### config.mk
export PLATFORM = ihp-sg13g2
export DESIGN_NAME = serializador
export DESIGN_NICKNAME = d
export VERILOG_FILES = /design/src/rtl/serial_pkg.sv /design/src/rtl/serial_shift_reg.sv /design/src/rtl/serializador.sv
export SDC_FILE = /design/constraint.sdc
export NUM_CORES = 1
export LEC_CHECK = 0
export BUFFER_PORTS_ARGS = -buffer_cell sg13g2_buf_2
export CORE_ASPECT_RATIO = 1.1
export CORE_UTILIZATION = 47
export DETAILED_ROUTE_END_ITERATION = 12
export PLACE_DENSITY = 0.77
export SYNTH_ARGS = -nofsm -noshare
export SYNTH_HDL_FRONTEND = slang
export SYNTH_HIERARCHICAL = 1
export SYNTH_SLANG_ARGS = --single-unit
### constraint.sdc
create_clock -name clk_10KHz -period 1 [get_ports clk_10KHz]
set_clock_uncertainty 0.05 [all_clocks]
set_input_delay 0.05 -clock clk_10KHz [delete_from_list [all_inputs] [get_ports clk_10KHz]]
set_output_delay 0.05 -clock clk_10KHz [all_outputs]
set_load 0.01 [all_outputs]
### src/rtl/serial_pkg.sv
// Shared types and defaults for the serializer slice (queue -> serial link).
package serial_pkg;

  typedef enum logic [1:0] {
    IDLE,
    SHIFT,
    GAP
  } serial_state_t;

  localparam int unsigned DATA_WIDTH_DEF = 8;
  localparam int unsigned LEN_WIDTH_DEF  = 8;

endpackage

### src/rtl/serial_shift_reg.sv
// Load/shift register with bit counter; presents the current serial bit.
// SERIALIZADOR_PARITY_EN appends an even-parity bit after the data bits.
module serial_shift_reg
  import serial_pkg::*;
#(
  parameter int unsigned DATA_WIDTH = DATA_WIDTH_DEF,
  parameter int unsigned MSB_FIRST  = 1
) (
  input  logic                  clk_10KHz,
  input  logic                  reset,
  input  logic                  load,
  input  logic                  shift,
  input  logic [DATA_WIDTH-1:0] data_in,
  output logic                  bit_out,
  output logic                  last_bit
);

`ifdef SERIALIZADOR_PARITY_EN
  localparam int unsigned NBITS = DATA_WIDTH + 1;
`else
  localparam int unsigned NBITS = DATA_WIDTH;
`endif
  localparam int unsigned       CNT_W    = $clog2(NBITS + 1);
  localparam logic [CNT_W-1:0]  LAST_IDX = CNT_W'(NBITS - 1);

  logic [DATA_WIDTH-1:0] shreg;
  logic [CNT_W-1:0]      bit_cnt;
  logic                  data_bit;

  always_ff @(posedge clk_10KHz or posedge reset) begin
    if (reset) begin
      shreg   <= '0;
      bit_cnt <= '0;
    end else if (load) begin
      shreg   <= data_in;
      bit_cnt <= '0;
    end else if (shift) begin
      shreg   <= (MSB_FIRST != 0) ? (shreg << 1) : (shreg >> 1);
      bit_cnt <= bit_cnt + CNT_W'(1);
    end
  end

  assign data_bit = (MSB_FIRST != 0) ? shreg[DATA_WIDTH-1] : shreg[0];
  assign last_bit = (bit_cnt == LAST_IDX);

`ifdef SERIALIZADOR_PARITY_EN
  logic parity;

  // Parity is captured at load because the data bits are shifted away.
  always_ff @(posedge clk_10KHz or posedge reset) begin
    if (reset)     parity <= 1'b0;
    else if (load) parity <= ^data_in;
  end

  assign bit_out = last_bit ? parity : data_bit;
`else
  assign bit_out = data_bit;
`endif

endmodule

### src/rtl/serializador.sv
// Pulls bytes from the fila queue and shifts them out on a bit valid/ready link.
// Optional parity bit: define SERIALIZADOR_PARITY_EN.
module serializador
  import serial_pkg::*;
#(
  parameter int unsigned DATA_WIDTH = DATA_WIDTH_DEF,
  parameter int unsigned LEN_WIDTH  = LEN_WIDTH_DEF,
  parameter int unsigned MSB_FIRST  = 1
) (
  input  logic                  clk_10KHz,
  input  logic                  reset,
  input  logic                  en_in,
  input  logic [LEN_WIDTH-1:0]  len_in,
  input  logic [DATA_WIDTH-1:0] data_in,
  output logic                  dequeue_out,
  input  logic                  ready_in,
  output logic                  serial_out,
  output logic                  valid_out,
  output logic                  busy_out,
  output logic                  done_out,
  output logic [7:0]            count_out
);

  serial_state_t state_q, state_d;
  logic          start, consume;
  logic          dequeue_d, done_d;
  logic          cur_bit, last_bit;

  assign start   = en_in && (len_in != '0);
  assign consume = (state_q == SHIFT) && ready_in;

  serial_shift_reg #(
    .DATA_WIDTH (DATA_WIDTH),
    .MSB_FIRST  (MSB_FIRST)
  ) u_shift (
    .clk_10KHz (clk_10KHz),
    .reset     (reset),
    .load      (dequeue_d),
    .shift     (consume),
    .data_in   (data_in),
    .bit_out   (cur_bit),
    .last_bit  (last_bit)
  );

  always_ff @(posedge clk_10KHz or posedge reset) begin
    if (reset) begin
      state_q     <= IDLE;
      dequeue_out <= 1'b0;
      done_out    <= 1'b0;
      count_out   <= '0;
    end else begin
      state_q     <= state_d;
      dequeue_out <= dequeue_d;
      done_out    <= done_d;
      if (done_d) count_out <= count_out + 8'd1;
    end
  end

  always_comb begin
    state_d = state_q;
    unique case (state_q)
      IDLE:    if (start) state_d = SHIFT;
      SHIFT:   if (consume && last_bit) state_d = GAP;
      GAP:     state_d = IDLE;
      default: state_d = IDLE;
    endcase
  end

  // Pulses are computed here and registered, so they appear the cycle after the edge.
  always_comb begin
    valid_out  = (state_q == SHIFT);
    busy_out   = (state_q == SHIFT);
    serial_out = valid_out && cur_bit;
    dequeue_d  = (state_q == IDLE) && start;
    done_d     = consume && last_bit;
  end

endmodule

### ihp-sg13g2_excerpts/config.mk
# Some lines of ihp-sg13g2/config.mk
# A value set with ?= is a default, which the design's own settings replace.
export DONT_USE_CELLS += \
sg13g2_lgcp_1 \
sg13g2_sighold \
sg13g2_slgcp_1 \
sg13g2_dfrbp_2
export MIN_ROUTING_LAYER    ?= Metal2
export MAX_ROUTING_LAYER    ?= Metal5
### ihp-sg13g2_excerpts/tech.lef
# Some lines of ihp-sg13g2/lef/sg13g2_tech.lef
LAYER Metal2
  TYPE ROUTING ;
  DIRECTION VERTICAL ;
  PITCH 0.48 ;
  WIDTH 0.20 ;
END Metal2
LAYER Metal3
  TYPE ROUTING ;
  DIRECTION HORIZONTAL ;
  PITCH 0.42 ;
  WIDTH 0.20 ;
END Metal3
LAYER Metal4
  TYPE ROUTING ;
  DIRECTION VERTICAL ;
  PITCH 0.48 ;
  WIDTH 0.20 ;
END Metal4
LAYER Metal5
  TYPE ROUTING ;
  DIRECTION HORIZONTAL ;
  PITCH 0.42 ;
  WIDTH 0.20 ;
END Metal5
# Some lines of ihp-sg13g2/lef/sg13g2_stdcell.lef
SITE CoreSite
  CLASS CORE ;
  SIZE 0.48 BY 3.78 ;
END CoreSite
### ihp-sg13g2_excerpts/setRC.tcl
# Some lines of ihp-sg13g2/setRC.tcl
# kohm/um and pF/um, for estimates until the routed wires are extracted.
set_layer_rc -layer Metal2 -resistance 2.53519E-03 -capacitance 1.69121E-04
set_layer_rc -layer Metal3 -resistance 1.54329E-03 -capacitance 1.82832E-04
set_layer_rc -layer Metal4 -resistance 6.31424E-04 -capacitance 1.66454E-04
set_layer_rc -layer Metal5 -resistance 6.84051E-04 -capacitance 8.57431E-05
set_wire_rc -signal -resistance 2.07259E-03 -capacitance 1.73072E-04
set_wire_rc -clock -resistance 2.48603E-03 -capacitance 1.44812E-04
### ihp-sg13g2_excerpts/cells.lib
/* Parts of the Liberty data used for synthesis and timing (excerpt, values as in the source).
   Cells: for some kinds of gate, the type with the most instances after synthesis of the first run.
   It also covers part of the worst setup path after layout of the first run. Some of that path's
   arcs have their delay table, in full. Of an arc's conditions, only those that set its delay on
   the path are kept. Other cells, attributes and tables are omitted. */
/* ihp-sg13g2/lib/sg13g2_stdcell_typ_1p20V_25C.lib */
library (sg13g2_stdcell_typ_1p20V_25C) {
  delay_model : table_lookup;
  capacitive_load_unit (1,pf);
  leakage_power_unit : "1pW";
  time_unit : "1ns";
  voltage_unit : "1V";
  nom_temperature : 25;
  nom_voltage : 1.2;
  operating_conditions (sg13g2_stdcell_typ_1p20V_25C) {
    process : 1;
    temperature : 25;
    voltage : 1.2;
  }
  lu_table_template (TIMING_DELAY_7x7ds1) {
    variable_1 : input_net_transition;
    variable_2 : total_output_net_capacitance;
  }
  cell (sg13g2_dfrbpq_1) {
    area : 48.9888;
    cell_leakage_power : 510.516;
    pin (Q) {
      direction : "output";
      function : "IQ";
    }
    pin (CLK) {
      direction : "input";
      capacitance : 0.00276968;
    }
    pin (D) {
      direction : "input";
      capacitance : 0.00141962;
    }
    pin (RESET_B) {
      direction : "input";
      capacitance : 0.00508666;
    }
    ff (IQ,IQN) {
      clear : "RESET_B'";
      clocked_on : "CLK";
      next_state : "D";
    }
  }
  cell (sg13g2_nand2_1) {
    area : 7.2576;
    cell_leakage_power : 81.2456;
    pin (Y) {
      direction : "output";
      function : "!(A*B)";
    }
    pin (A) {
      direction : "input";
      capacitance : 0.00288593;
    }
    pin (B) {
      direction : "input";
      capacitance : 0.00297812;
    }
  }
  cell (sg13g2_nand3_1) {
    area : 9.072;
    pin (Y) {
      direction : "output";
      function : "!(A*B*C)";
      timing () {
        related_pin : "B";
        timing_sense : negative_unate;
        timing_type : combinational;
        cell_fall (TIMING_DELAY_7x7ds1) {
          index_1 ("0.0186, 0.0966, 0.174, 0.3294, 0.6408, 1.263, 2.5074");
          index_2 ("0.001, 0.0234, 0.039, 0.0648, 0.108, 0.18, 0.3");
          values ( \
            "0.0533148, 0.188643, 0.281644, 0.435409, 0.692412, 1.12095, 1.83511", \
            "0.0793009, 0.223065, 0.316535, 0.470481, 0.727995, 1.15692, 1.87092", \
            "0.0964369, 0.254611, 0.349713, 0.504202, 0.761771, 1.19054, 1.9057", \
            "0.119542, 0.308527, 0.411013, 0.569884, 0.82877, 1.25777, 1.97299", \
            "0.151558, 0.395689, 0.514605, 0.689952, 0.960926, 1.39386, 2.10871", \
            "0.19783, 0.52577, 0.675432, 0.886294, 1.19177, 1.65365, 2.38264", \
            "0.268195, 0.709684, 0.911292, 1.18024, 1.55747, 2.09096, 2.88425" \
          );
        }
      }
    }
    pin (A) {
      direction : "input";
      capacitance : 0.00287977;
    }
    pin (B) {
      direction : "input";
      capacitance : 0.00300949;
    }
    pin (C) {
      direction : "input";
      capacitance : 0.00297917;
    }
  }
  cell (sg13g2_o21ai_1) {
    area : 9.072;
    cell_leakage_power : 126.64;
    pin (Y) {
      direction : "output";
      function : "!((A1+A2)*B1)";
    }
    pin (A1) {
      direction : "input";
      capacitance : 0.00337155;
    }
    pin (A2) {
      direction : "input";
      capacitance : 0.0033406;
    }
    pin (B1) {
      direction : "input";
      capacitance : 0.00320963;
    }
  }
  cell (sg13g2_xnor2_1) {
    area : 14.5152;
    pin (Y) {
      direction : "output";
      function : "!(A^B)";
      timing () {
        related_pin : "B";
        timing_sense : positive_unate;
        timing_type : combinational;
        when : "A";
        cell_fall (TIMING_DELAY_7x7ds1) {
          index_1 ("0.0186, 0.0966, 0.174, 0.3294, 0.6408, 1.263, 2.5074");
          index_2 ("0.001, 0.0234, 0.039, 0.0648, 0.108, 0.18, 0.3");
          values ( \
            "0.0719399, 0.16319, 0.226812, 0.332832, 0.510714, 0.807499, 1.30246", \
            "0.103958, 0.197621, 0.261463, 0.36738, 0.544958, 0.841922, 1.3369", \
            "0.124748, 0.219568, 0.283388, 0.389361, 0.566959, 0.863857, 1.35867", \
            "0.154555, 0.252014, 0.315671, 0.421833, 0.598694, 0.895938, 1.39053", \
            "0.19492, 0.296388, 0.360298, 0.466335, 0.643191, 0.939194, 1.43381", \
            "0.244924, 0.354675, 0.419307, 0.524735, 0.701758, 0.997893, 1.49123", \
            "0.304219, 0.432399, 0.497355, 0.60497, 0.782212, 1.07803, 1.5721" \
          );
        }
      }
    }
    pin (A) {
      direction : "input";
      capacitance : 0.00562179;
    }
    pin (B) {
      direction : "input";
      capacitance : 0.00508831;
    }
  }
}
Word-level counts from Yosys, hierarchy flattened
Cells that the tools add are included.
{ "word_totals": {"ff_bits": 24, "word_cells": 28, "out_inout_bits": 13, "in_bits": 20} }
{ "classes": {"mux": 7, "n_eq_ne": 4, "n_reduce_logical": 9, "addsub": 2} }
{ "ops": {"columns": ["operator", "count"], "rows": [
  ["$mux W8", 2],
  ["$add A8 B1 Y8 const B", 1],
  ["$mux W4", 2],
  ["$reduce_bool A8 Y1", 1],
  ["$logic_and A1 B1 Y1", 5],
  ["$add A4 B1 Y4 const B", 1],
  ["$eq A4 B3 Y1 const B", 1],
  ["$mux W2", 2],
  ["$pmux W2 S2", 1],
  ["$eq A2 B1 Y1 const B", 1],
  ["$logic_not A2 Y1", 1],
  ["$ne A2 B1 Y1 const B", 1],
  ["$ne A2 B2 Y1 const B", 1],
  ["$reduce_and A2 Y1", 1],
  ["$reduce_bool A2 Y1", 1]
]} }

Longest topological paths before layout
Gate-level depths: netlist of the first run.
{ "logic_depth": {"depth_word": 5, "depth_mapped": 8, "depth_no_buf": 6} }

By module
Netlist of the first run, hierarchy kept.
{ "modules_own_cells": {"columns": ["module", "instances", "cells_per_inst", "area_each_um2", "seq_area_each_um2"], "rows": [
  ["serial_shift_reg", 1, 61, 1074.1, 587.9],
  ["serializador", 1, 43, 930.8, 587.9]
]} }

Worst setup path before layout of the first run
Ideal clock, no wire load.
{ "synth_timing": {"path_type": "reg2reg", "start": "reg u_shift.bit_cnt[0]", "end": "reg count_out[7]", "synth_period_minus_slack_ns": 1.096, "path_buffers": 0, "t_required_ns": 0.827, "path_stages_with_launch": 7, "arrival_time_ns": 0.923, "setup_ns": 0.123, "path_slack_ns": -0.096, "cell_sequence": "dfrbpq_1 -> nand3_1 -> nor2_1 -> nand2_2 -> nor4_2 -> nand4_1 -> xnor2_1"} }
{ "synth_via": {"elab_chain_len": 2} }
{ "synth_rtl": {"columns": ["element", "line", "source"], "rows": [
  ["start, declared", "serial_shift_reg.sv:27", "logic [CNT_W-1:0] bit_cnt;"],
  ["start signal, assigned", "serial_shift_reg.sv:39", "bit_cnt <= bit_cnt + CNT_W'(1);"],
  ["$eq A4 B3 Y1", "serial_shift_reg.sv:44", "assign last_bit = (bit_cnt == LAST_IDX);"],
  ["via last_bit", "serializador.sv:27", "logic cur_bit, last_bit;"],
  ["$logic_and A1 B1 Y1", "serializador.sv:75", "done_d = consume && last_bit;"],
  ["end signal, assigned", "serializador.sv:55", "if (done_d) count_out <= count_out + 8'd1;"],
  ["end, declared", "serializador.sv:21", "output logic [7:0] count_out"]
]} }
The timed path passes the listed nets, and every way through them passes these cells.
A chain may end at the register's enable or synchronous reset.

Final worst setup path of the first run
Same ends and word-level chain as after synthesis.

Use of the excerpt's cells after synthesis of the first run
{ "synth_cell_usage": {"columns": ["lib_cell", "count", "total_area_um2"], "rows": [
  ["dfrbpq_1", 24, 1175.7],
  ["nand2_1", 13, 94.3],
  ["o21ai_1", 9, 81.6],
  ["xnor2_1", 6, 87.1],
  ["nand3_1", 3, 27.2],
  ["other types (17)", 49, 538.9],
  ["all cells", 104, 2004.9]
]} }

Worst setup path after layout of the first run, arc by arc
Loads are pin plus wire capacitance. Wire resistance can move a delay away from a plain table lookup.
{ "layout_path_start": {"path_type": "reg2reg", "launch_clk_at_ns": 0.2002} }
{ "layout_path_arcs": {"columns": ["lib_cell", "arc", "edge_in_out", "input_wire_delay_ns", "input_slew_ns", "output_load_pF", "arc_delay_ns", "t_out_ns"], "rows": [
  ["dfrbpq_2", "CLK to Q", "rise to rise", 0.0000, 0.0718, 0.0072, 0.2028, 0.4029],
  ["nand3_1", "B to Y", "rise to fall", 0.0000, 0.0299, 0.0034, 0.0719, 0.4749],
  ["nor2_1", "B to Y", "fall to rise", 0.0000, 0.0559, 0.0068, 0.0821, 0.5570],
  ["nand2_2", "A to Y", "rise to fall", 0.0000, 0.0772, 0.0130, 0.0738, 0.6309],
  ["nor4_2", "D to Y", "fall to rise", 0.0001, 0.0578, 0.0161, 0.1659, 0.7969],
  ["nand4_1", "A to Y", "rise to fall", 0.0002, 0.1896, 0.0063, 0.1530, 0.9502],
  ["xnor2_1", "B to Y", "fall to fall", 0.0000, 0.1261, 0.0049, 0.1282, 1.0784]
]} }
{ "layout_path_end": {"arrival_time_ns": 1.0784, "t_required_ns": 1.0301, "path_slack_ns": -0.0484} }

==> results of run 1 <==
-- area by class of cell --
type,count,share of cell area (%)
inverter,3,0.781
multi-input combinational,72,28.6
timing repair buffer,70,25.9
sequential,24,42.3
clock buffer,8,2.41
-- critical path: cells and delay by family (launching register included) --
family / cells / cell delay (ns)
xor+xnor: 1 / 0.13
simple gates: 5 / 0.54
flops: 1 / 0.20
-- where the power goes --
group / total (µW) / switching, µW / internal (µW)
combinational: 932 / 427 / 506
sequential: 1800 / 102 / 1700
clock: 327 / 194 / 133
total: 3060 / 722 / 2330
-- path summary, 6_finish.rpt --
| kind | cells past startpoint | from | slack (ns) | to |
|---|---|---|---|---|
| max | 6 | u_shift/bit_cnt[0] | -0.05 | count_out[7] |
| min | 2 | reset | 0.09 | u_shift/shreg[7] |
| max reg2reg | 6 | u_shift/bit_cnt[0] | -0.05 | count_out[7] |
| min reg2reg | 1 | count_out[3] | 0.25 | count_out[3] |
| max in group asynchronous | 3 | reset | 0.51 | count_out[6] |
| min in group clk_10KHz | 5 | ready_in | 0.10 | count_out[5] |
-- cell usage in the layout, fill, tap and decap left out, types with 4 or more instances in the layout --
cell type,count
nor2_1,6
buf_2,42
buf_1,23
a21oi_2,7
xnor2_1,6
buf_8,4
dlygate4sd3_1,9
xor2_1,6
o21ai_1,9
dfrbpq_1,22
nand2_1,12
nor2b_2,4
-- stage by stage --
stage / area (µm²) / power [µW]
2_1_floorplan: 2010 / 2310
3_3_place_gp: 2340 / 2470
3_5_place_dp: 2340 / 2500
4_1_cts: 2610 / 2880
5_1_grt: 2790 / 3230
6_report: 2790 / 3060
-- cell families after synthesis --
family	count (synthesis)	synth area share [%]
AND/OR/NAND/NOR	43	19.5
flip-flops	24	58.6
XOR/XNOR	12	8.69
buffers and inverters	8	5.34
AO/OA/AOI/OAI	17	7.87
-- routing by layer --
layer / GRT usage, % / wire length [µm] / up-vias
Metal1: - / - / 505
Metal2: 15.0 / 2330 / 393
Metal3: 7.04 / 1340 / 10
Metal4: 0 / 40 / 0
Metal5: 0 / 0 / -
-- state kept, by name, indices dropped and copies added, names as in the netlist --
| signal | flops |
|---|---|
| count_out | 8 |
| u_shift/shreg | 8 |
| state_q | 2 |
| u_shift/bit_cnt | 4 |
| dequeue_out | 1 |
| done_out | 1 |
-- timing repair --
action | CTS | global route
setup endpoints to repair | 11 | 19
setup buffers | 3 | 13
pin swaps | 1 | 15
hold buffers | 9 | 0
gates resized for setup | 5 | 16
hold endpoints to repair | 9 | 0
==> results.json, run 1 <==
{
  "run_status": "finished, violations left",
  "violated_checks": "setup timing",
  "fanout_violations": 0,
  "grt_pass1_wl_um": 5680,
  "avg_vias_per_cell": 5.13,
  "cpMaxStageDelayCell": "dfrbpq_2",
  "max_slew.worst_pin.slew_ns": 0.213,
  "max_freq_mhz": 954,
  "via_count_of_the_first_global_routing_pass": 907,
  "clk-insertion-delay-late_ns": 0.20,
  "critical_path_class": "flip-flop to flip-flop",
  "dieWidth_um": 97.3,
  "synth_fp_nets": 124,
  "route.detailed.drc": 0,
  "synth_sequential_area_ratio_pct": 58.6,
  "numPortBuffers": 32,
  "pwr_per_cell_area_mw_per_mm2": 1100,
  "max-cap-violations": 0,
  "finalSetupViolations": 3,
  "n_tap_cell": 0,
  "max-slew-margin-rel_pct": 91.5,
  "area_of_the_core_region_mm2": 0.00398,
  "row_count": 17,
  "number_of_optimization_iterations_in_the_first_detailed_route_pass": 4,
  "placed_cells": 145,
  "place_ws_ns": -0.0882,
  "most_used_standard_cells_in_the_synthesized_netlist": "dfrbpq_1 (24), nand2_1 (13), o21ai_1 (9)",
  "crit_arrival_ns": 1.08,
  "sequential_cell_area_mm2": 0.00118,
  "post_drt_wl_per_cell_um": 20.9,
  "endpoint_class_of_the_critical_path": "flip-flop",
  "grt_antenna_before_repair": 0,
  "ys_dominant_reg_cell": "dfrbpq_1",
  "cts_buffer_depth": 2,
  "worst_ep_required_time_ns": 1.03,
  "grt_overflow": 0,
  "worst_setup_path_start_kind": "flip-flop",
  "synth.top_cells.by_area": "dfrbpq_1 (59%), nand2_1 (4.7%), xnor2_1 (4.3%)",
  "worstPathCellList": "nand3_1, nor2_1, nand2_2, nor4_2, nand4_1, xnor2_1",
  "irDropWorstVdd_mv": 11.6,
  "min_period_over_period_pct": 105,
  "finalNonFillerCells": 177,
  "globalplace.congestion": 0.471,
  "cts_root_buffer": "buf_2",
  "postRouteWirelength_um": 3700,
  "top_level_ports": 33,
  "utilization_pct": 70.1,
  "vias_after_detailed_routing": 908,
  "postSynthRegisterBits": 24,
  "track_usage_pct": 5.26,
  "holdCritPathClass": "input pin to async pin",
  "cts.reportedPaths.clkPinSlew_ns": 0.07,
  "floorplan.initialDensity_pct": 50.4,
  "avgSynthCellArea_um2": 19.3,
  "synth_top_area_share_pct": 58.6,
  "p_leak_uw": 0.0957,
  "area.growth.synth_to_final_pct": 39.1,
  "multiInputGateArea_um2": 798,
  "clock_tree.htree_level_count": 2,
  "hold-worst-slack_ns": 0.0949,
  "ys.warnings.count": 4,
  "hold_vio_cnt_final": 0,
  "antenna_cells_inserted": 0,
  "design.die.area_mm2": 0.0101,
  "detail_route.iter0.violations": 33,
  "cts_inserted_buffers": 5,
  "clock_sinks": 24,
  "critical_path_peak_fanout": 4,
  "n_fill_cell": 182,
  "maximum_number_of_pins_on_one_net_before_global_route_repair": 9,
  "ant_nets": 0,
  "rsz_0062_raised_after_global_routing": "yes",
  "netlist.top_cell.by_area": "dfrbpq_1",
  "hpwlAfterDp_um": 2650,
  "finalCriticalPeriod_ns": 1.05,
  "setup_total_negative_slack_ns": -0.0636,
  "drive_above_1_share_pct": 39.0,
  "netlist_instances": 104,
  "fin_ws_ns": -0.0484,
  "synth.most_common_cell": "dfrbpq_1",
  "mappedNetlistArea_mm2": 0.00200,
  "finish.net_count": 196,
  "yosys.cell_types.count": 22,
  "die_h_um": 104,
  "final_max_slew_viol_count": 0,
  "tritoncts": "done",
  "cpPeakStageDelay_ns": 0.20
}
Power figures use the tool's default switching activity.
==> inputs of run 2 (changes only) <==
==> constraint.sdc (replaced) <==
create_clock -name clk_10KHz -period 0.9 [get_ports clk_10KHz]
set_clock_uncertainty 0.05 [all_clocks]
set_input_delay 0.045 -clock clk_10KHz [delete_from_list [all_inputs] [get_ports clk_10KHz]]
set_output_delay 0.045 -clock clk_10KHz [all_outputs]
set_load 0.02 [all_outputs]
==> run 2 against run 1 <==
Effect of this change:
- the run still ends with setup timing unresolved
- critical endpoint is now count_out[3]
- worst setup slack worse by 0.14 ns
- clock-buffer cell count stayed put
- first-iteration DRC count increased by 52%
- total power rose by 23%
- critical path type unchanged
- design area up 6.1%
- register-to-register slack lost 0.14 ns
- combinational power grew 48%
- sequential share of layout area fell by 2.4 points
==> results.json, run 2 (same netlist as run 1, synthesis figures left out) <==
{
  "metal2_length_um": 2530,
  "finalSetupViolations": 22,
  "hold_vio_cnt_final": 0,
  "dr_wl_metal3_um": 1410,
  "clk-insertion-delay-late_ns": 0.21,
  "routed-wl-metal4_um": 126,
  "max_slew.worst_pin.slew_ns": 0.228,
  "top_level_ports": 33,
  "switching_share_pct": 24.1,
  "number_of_optimization_iterations_in_the_first_detailed_route_pass": 4,
  "worstPathCellList": "nand3_1, nor2_2, nand2_2, buf_1, nor3_1, nand2_1, xnor2_1",
  "max_freq_mhz": 920,
  "n_fill_cell": 163,
  "irDropWorstVdd_mv": 8.82,
  "fanout_violations": 0,
  "antenna_cells_inserted": 0,
  "cts_inserted_buffers": 5,
  "worst_setup_path_start_kind": "flip-flop",
  "endpoint_class_of_the_critical_path": "flip-flop",
  "grt_antenna_before_repair": 0,
  "crit_buf_inv": 1,
  "drive_above_1_share_pct": 42.2,
  "numPortBuffers": 32,
  "setup_total_negative_slack_ns": -1.96,
  "p_leak_uw": 0.0923,
  "mostFrequentLayoutCell": "buf_2",
  "floorplan.initialDensity_pct": 50.4,
  "hpwlAfterDp_um": 2970,
  "max-cap-violations": 0,
  "power_switching_uw": 904,
  "cpMaxStageDelayCell": "dfrbpq_2",
  "ant_nets": 0,
  "utilization_pct": 74.4,
  "run_status": "finished, violations left",
  "timing.critical_path.max_delay_family": "simple AND/OR/NAND/NOR gates",
  "dieWidth_um": 97.3,
  "track_usage_pct": 6.07,
  "avg_vias_per_cell": 5.39,
  "biggestRegsByFlops": "count_out: 8 flops, u_shift/shreg: 8 flops, u_shift/bit_cnt: 4 flops",
  "row_count": 17,
  "min_period_over_period_pct": 121,
  "grt_overflow": 0,
  "crit_arrival_ns": 1.13,
  "grt_pass1_wl_um": 6520,
  "globalplace.congestion": 0.471,
  "finalCriticalPeriod_ns": 1.09,
  "cts_root_buffer": "buf_2",
  "postRouteWirelength_um": 4060,
  "via_count_of_the_first_global_routing_pass": 954,
  "clock_power_share_pct": 9.8,
  "power.combinational.fraction_pct": 36.8,
  "finish.net_count": 199,
  "tritoncts": "done",
  "clock_sinks": 24,
  "max-slew-margin-rel_pct": 90.9,
  "final_max_slew_viol_count": 0,
  "critical_path_class": "flip-flop to flip-flop",
  "post_drt_wl_per_cell_um": 22.6,
  "die_h_um": 104,
  "maximum_number_of_pins_on_one_net_before_global_route_repair": 9,
  "cts_buffer_depth": 2,
  "route.detailed.drc": 0,
  "violated_checks": "setup timing",
  "fin_ws_ns": -0.187,
  "multiInputGateArea_um2": 809,
  "sequential_cell_area_mm2": 0.00118,
  "detail_route.iter0.violations": 50,
  "cpPeakStageDelay_ns": 0.20,
  "most-common-layout-cells": "buf_2 (36), buf_1 (25), dfrbpq_1 (21)",
  "intPower_uw": 2850,
  "area_of_the_core_region_mm2": 0.00398,
  "vias_after_detailed_routing": 971,
  "worst_ep_required_time_ns": 0.94,
  "pwr_per_cell_area_mw_per_mm2": 1270,
  "cts.reportedPaths.clkPinSlew_ns": 0.07,
  "holdCritPathClass": "input pin to async pin",
  "design.die.area_mm2": 0.0101,
  "n_tap_cell": 0,
  "power_frac_seq_pct": 53.3,
  "rsz_0062_raised_after_global_routing": "yes",
  "clock_tree.htree_level_count": 2,
  "critical_path_peak_fanout": 3,
  "area.growth.synth_to_final_pct": 47.6,
  "design_power_total_uw": 3760
}
run 2: cell count changes in the layout (fill, tap and decap cells not counted), moves of 2 or more:
cell,previous run,this run
nor2b_1,3,0
nor2b_2,4,7
buf_1,23,25
buf_16,0,2
buf_4,0,2
buf_8,4,8
buf_2,42,36
run 2: repair_timing:
| item | in CTS | in global routing |
|---|---|---|
| resized for setup | 17 | 12 |
| hold buffers | 8 | 0 |
| endpoints found under the hold margin | 8 | 0 |
| setup buffers | 4 | 5 |
| endpoints found under the setup margin | 25 | 25 |
| pin swaps | 7 | 7 |
run 2: through the flow:
stage               hold WS, ns  setup slack, ns  cell area (µm²)  instances
finish                   0.0718           -0.187             2960        180
global route             0.0511           -0.270             2960        180
CTS                      0.0416           -0.128             2850        175
detailed placement        0.167           -0.266             2480        155
global placement          0.162          -0.0689             2470        154
floorplan                0.0942          -0.0997             2070        104
run 2: metal layers:
metal,share of wire (%),global-route usage [%]
Metal5,0,0
Metal4,3.1,0
Metal3,35,7.81
Metal2,62,17.7
run 2: final cells by class:
type	instances	area share [%]
timing repair buffer	73	29.7
inverter	3	0.736
sequential	24	39.9
clock buffer	8	2.27
multi-input combinational	72	27.3
run 2: path summary, 6_finish.rpt:
path / start / endpoint / slack, ns / cells after the start
setup / recovery: u_shift/bit_cnt[2] / count_out[3] / -0.19 / 7
hold / removal: reset / u_shift/bit_cnt[3] / 0.07 / 2
setup reg to reg: u_shift/bit_cnt[2] / count_out[3] / -0.19 / 7
hold reg to reg: count_out[7] / count_out[7] / 0.23 / 1
max in group asynchronous: reset / count_out[3] / 0.51 / 3
min in group clk_10KHz: ready_in / done_out / 0.10 / 4
run 2: power groups by stage:
stage / clock network (µW) / logic [µW] / registers (µW)
2_1_floorplan: 0 / 622 / 2060
3_3_place_gp: 0 / 894 / 2010
3_5_place_dp: 0 / 928 / 2020
4_1_cts: 380 / 1210 / 2000
5_1_grt: 433 / 1500 / 2020
6_report: 369 / 1380 / 2000
==> inputs of run 3 (changes only) <==
--- a/config.mk
+++ b/config.mk
@@ -10,6 +10,7 @@
 export CORE_UTILIZATION = 47
 export DETAILED_ROUTE_END_ITERATION = 12
 export PLACE_DENSITY = 0.77
+export SKIP_LAST_GASP = 1
 export SYNTH_ARGS = -nofsm -noshare
 export SYNTH_HDL_FRONTEND = slang
 export SYNTH_HIERARCHICAL = 1
==> run 3 against run 2 <==
Effect of this change:
- the flow still finishes with violations (setup timing)
- sequential share of layout area grew 0.22 points
- total power fell by 1.0%
- first-iteration DRC count down 2.0%
- critical path depth stayed put
- clock-buffer cell count stayed put
- die area is the same
- design area down 0.55%
- flip-flop and latch count is the same
- critical path type unchanged
==> results.json, run 3 (same netlist as run 1, synthesis figures left out) <==
{
  "area_of_the_core_region_mm2": 0.00398,
  "placed_cell_area_mm2": 0.00248,
  "place_ws_ns": -0.266,
  "maximum_number_of_pins_on_one_net_before_global_route_repair": 9,
  "cts_inserted_buffers": 5,
  "die_h_um": 104,
  "globalplace.congestion": 0.471,
  "reg2regPathDepth": 7,
  "dieWidth_um": 97.3,
  "cts_root_buffer": "buf_2",
  "grt_antenna_before_repair": 0,
  "detail_route.iter0.violations": 49,
  "cpPeakStageDelay_ns": 0.20,
  "cpMaxStageDelayCell": "dfrbpq_2",
  "worst_ep_required_time_ns": 0.95,
  "finish.net_count": 199,
  "grt_overflow": 0,
  "n_tap_cell": 0,
  "number_of_optimization_iterations_in_the_first_detailed_route_pass": 4,
  "p_leak_uw": 0.0922,
  "post_drt_wl_per_cell_um": 22.5,
  "mostFrequentLayoutCell": "buf_2",
  "max_freq_mhz": 918,
  "fin_ws_ns": -0.189,
  "drive_above_1_share_pct": 41.7,
  "worst-r2r-setup-slack_ns": -0.19,
  "rsz_0062_raised_after_global_routing": "yes",
  "final_max_slew_viol_count": 0,
  "utilization_pct": 74.0,
  "crit_arrival_ns": 1.14,
  "hpwlAfterDp_um": 2970,
  "tritoncts": "done",
  "cts.reportedPaths.clkPinSlew_ns": 0.07,
  "floorplan.initialDensity_pct": 50.4,
  "n_fill_cell": 166,
  "worst_r2r_endpoint": "count_out[3]",
  "irDropWorstVdd_mv": 8.84,
  "worst_setup_path_start_kind": "flip-flop",
  "clk-insertion-delay-late_ns": 0.21,
  "route.detailed.drc": 0,
  "clock_sinks": 24,
  "endpoint_class_of_the_critical_path": "flip-flop",
  "violated_checks": "setup timing",
  "fanout_violations": 0,
  "clock_tree.htree_level_count": 2,
  "max_slew.worst_pin.slew_ns": 0.231,
  "critical_path_class": "flip-flop to flip-flop",
  "holdCritPathClass": "input pin to async pin",
  "most-common-layout-cells": "buf_2 (36), buf_1 (26), dfrbpq_1 (21)",
  "avg_vias_per_cell": 5.41,
  "biggestRegsByFlops": "count_out: 8 flops, u_shift/shreg: 8 flops, u_shift/bit_cnt: 4 flops",
  "via_count_of_the_first_global_routing_pass": 950,
  "max-cap-violations": 0,
  "crit_buf_inv": 1,
  "pwr_per_cell_area_mw_per_mm2": 1260,
  "max-slew-margin-rel_pct": 90.8,
  "cts_buffer_depth": 2,
  "design_power_total_uw": 3720,
  "track_usage_pct": 6.07,
  "row_count": 17,
  "ant_nets": 0,
  "min_period_over_period_pct": 121,
  "rr_startpoint": "u_shift/bit_cnt[2]",
  "critical_path_peak_fanout": 3,
  "area.growth.synth_to_final_pct": 46.8,
  "worstPathCellList": "nand3_1, nor2_2, nand2_2, buf_1, nor3_1, nand2_1, xnor2_1",
  "fin_area_mm2": 0.00294,
  "finalCriticalPeriod_ns": 1.09,
  "finalSetupViolations": 21,
  "top_level_ports": 33,
  "postRouteWirelength_um": 4050,
  "numPortBuffers": 32,
  "design.die.area_mm2": 0.0101,
  "run_status": "finished, violations left",
  "vias_after_detailed_routing": 973,
  "timing.critical_path.max_delay_family": "simple AND/OR/NAND/NOR gates",
  "grt_pass1_wl_um": 6520,
  "hold_vio_cnt_final": 0,
  "antenna_cells_inserted": 0
}
run 3: final cells by class:
cell class / instances / area, µm² / area share (%)
flip-flops and latches: 24 / 1180 / 40.1
repair buffers: 73 / 864 / 29.3
clock buffers: 8 / 67.1 / 2.28
multi-input cells: 72 / 809 / 27.5
inverters: 3 / 21.8 / 0.740
run 3: what timing repair did:
action | in CTS | in global routing
hold buffers | 8 | 0
setup endpoints to repair | 25 | 25
endpoints found under the hold margin | 8 | 0
gates resized for setup | 17 | 10
pin swaps | 7 | 7
setup buffers | 4 | 5
run 3: metrics by stage:
stage	cells	TNS, ns	hold WS (ns)
after global routing	180	-3.50	0.0511
final	180	-1.98	0.0719
after floorplan	104	-0.663	0.0942
after detailed placement	155	-2.35	0.167
after global placement	154	-0.677	0.162
after CTS	175	-1.55	0.0416
run 3: routing by layer:
layer   GRT usage (%)  up-vias  part of all wire (%)  wire, µm
Metal5              0        -                     0         0
Metal3           7.81       26                    35      1410
Metal2           17.7      429                    63      2540
Metal4              0        0                   2.5       101
Metal1              -      518                     -         -
run 3: how the worst max path moves through the flow:
stage / start / to / slack [ns] / cells past startpoint
6_report: u_shift/bit_cnt[2] / count_out[3] / -0.19 / 7
3_3_place_gp: len_in[6] / u_shift/shreg[6] / -0.07 / 7
3_5_place_dp: state_q[1] / u_shift/shreg[7] / -0.27 / 6
5_1_grt: u_shift/bit_cnt[2] / count_out[3] / -0.27 / 7
4_1_cts: u_shift/bit_cnt[2] / count_out[7] / -0.13 / 6
2_1_floorplan: u_shift/bit_cnt[0] / count_out[7] / -0.1 / 6
run 3: worst register-to-register path: stages (launching register included):
cell and delay [ns]:
dfrbpq_2 0.20, nand3_1 0.10, nor2_2 0.08, nand2_2 0.07, buf_1 0.09, nor3_1 0.16
nand2_1 0.12, xnor2_1 0.11
run 3: where the power goes:
part	total, µW	switching [µW]	internal (µW)
Combinational	1340	561	783
Clock	371	223	148
Sequential	2000	117	1890
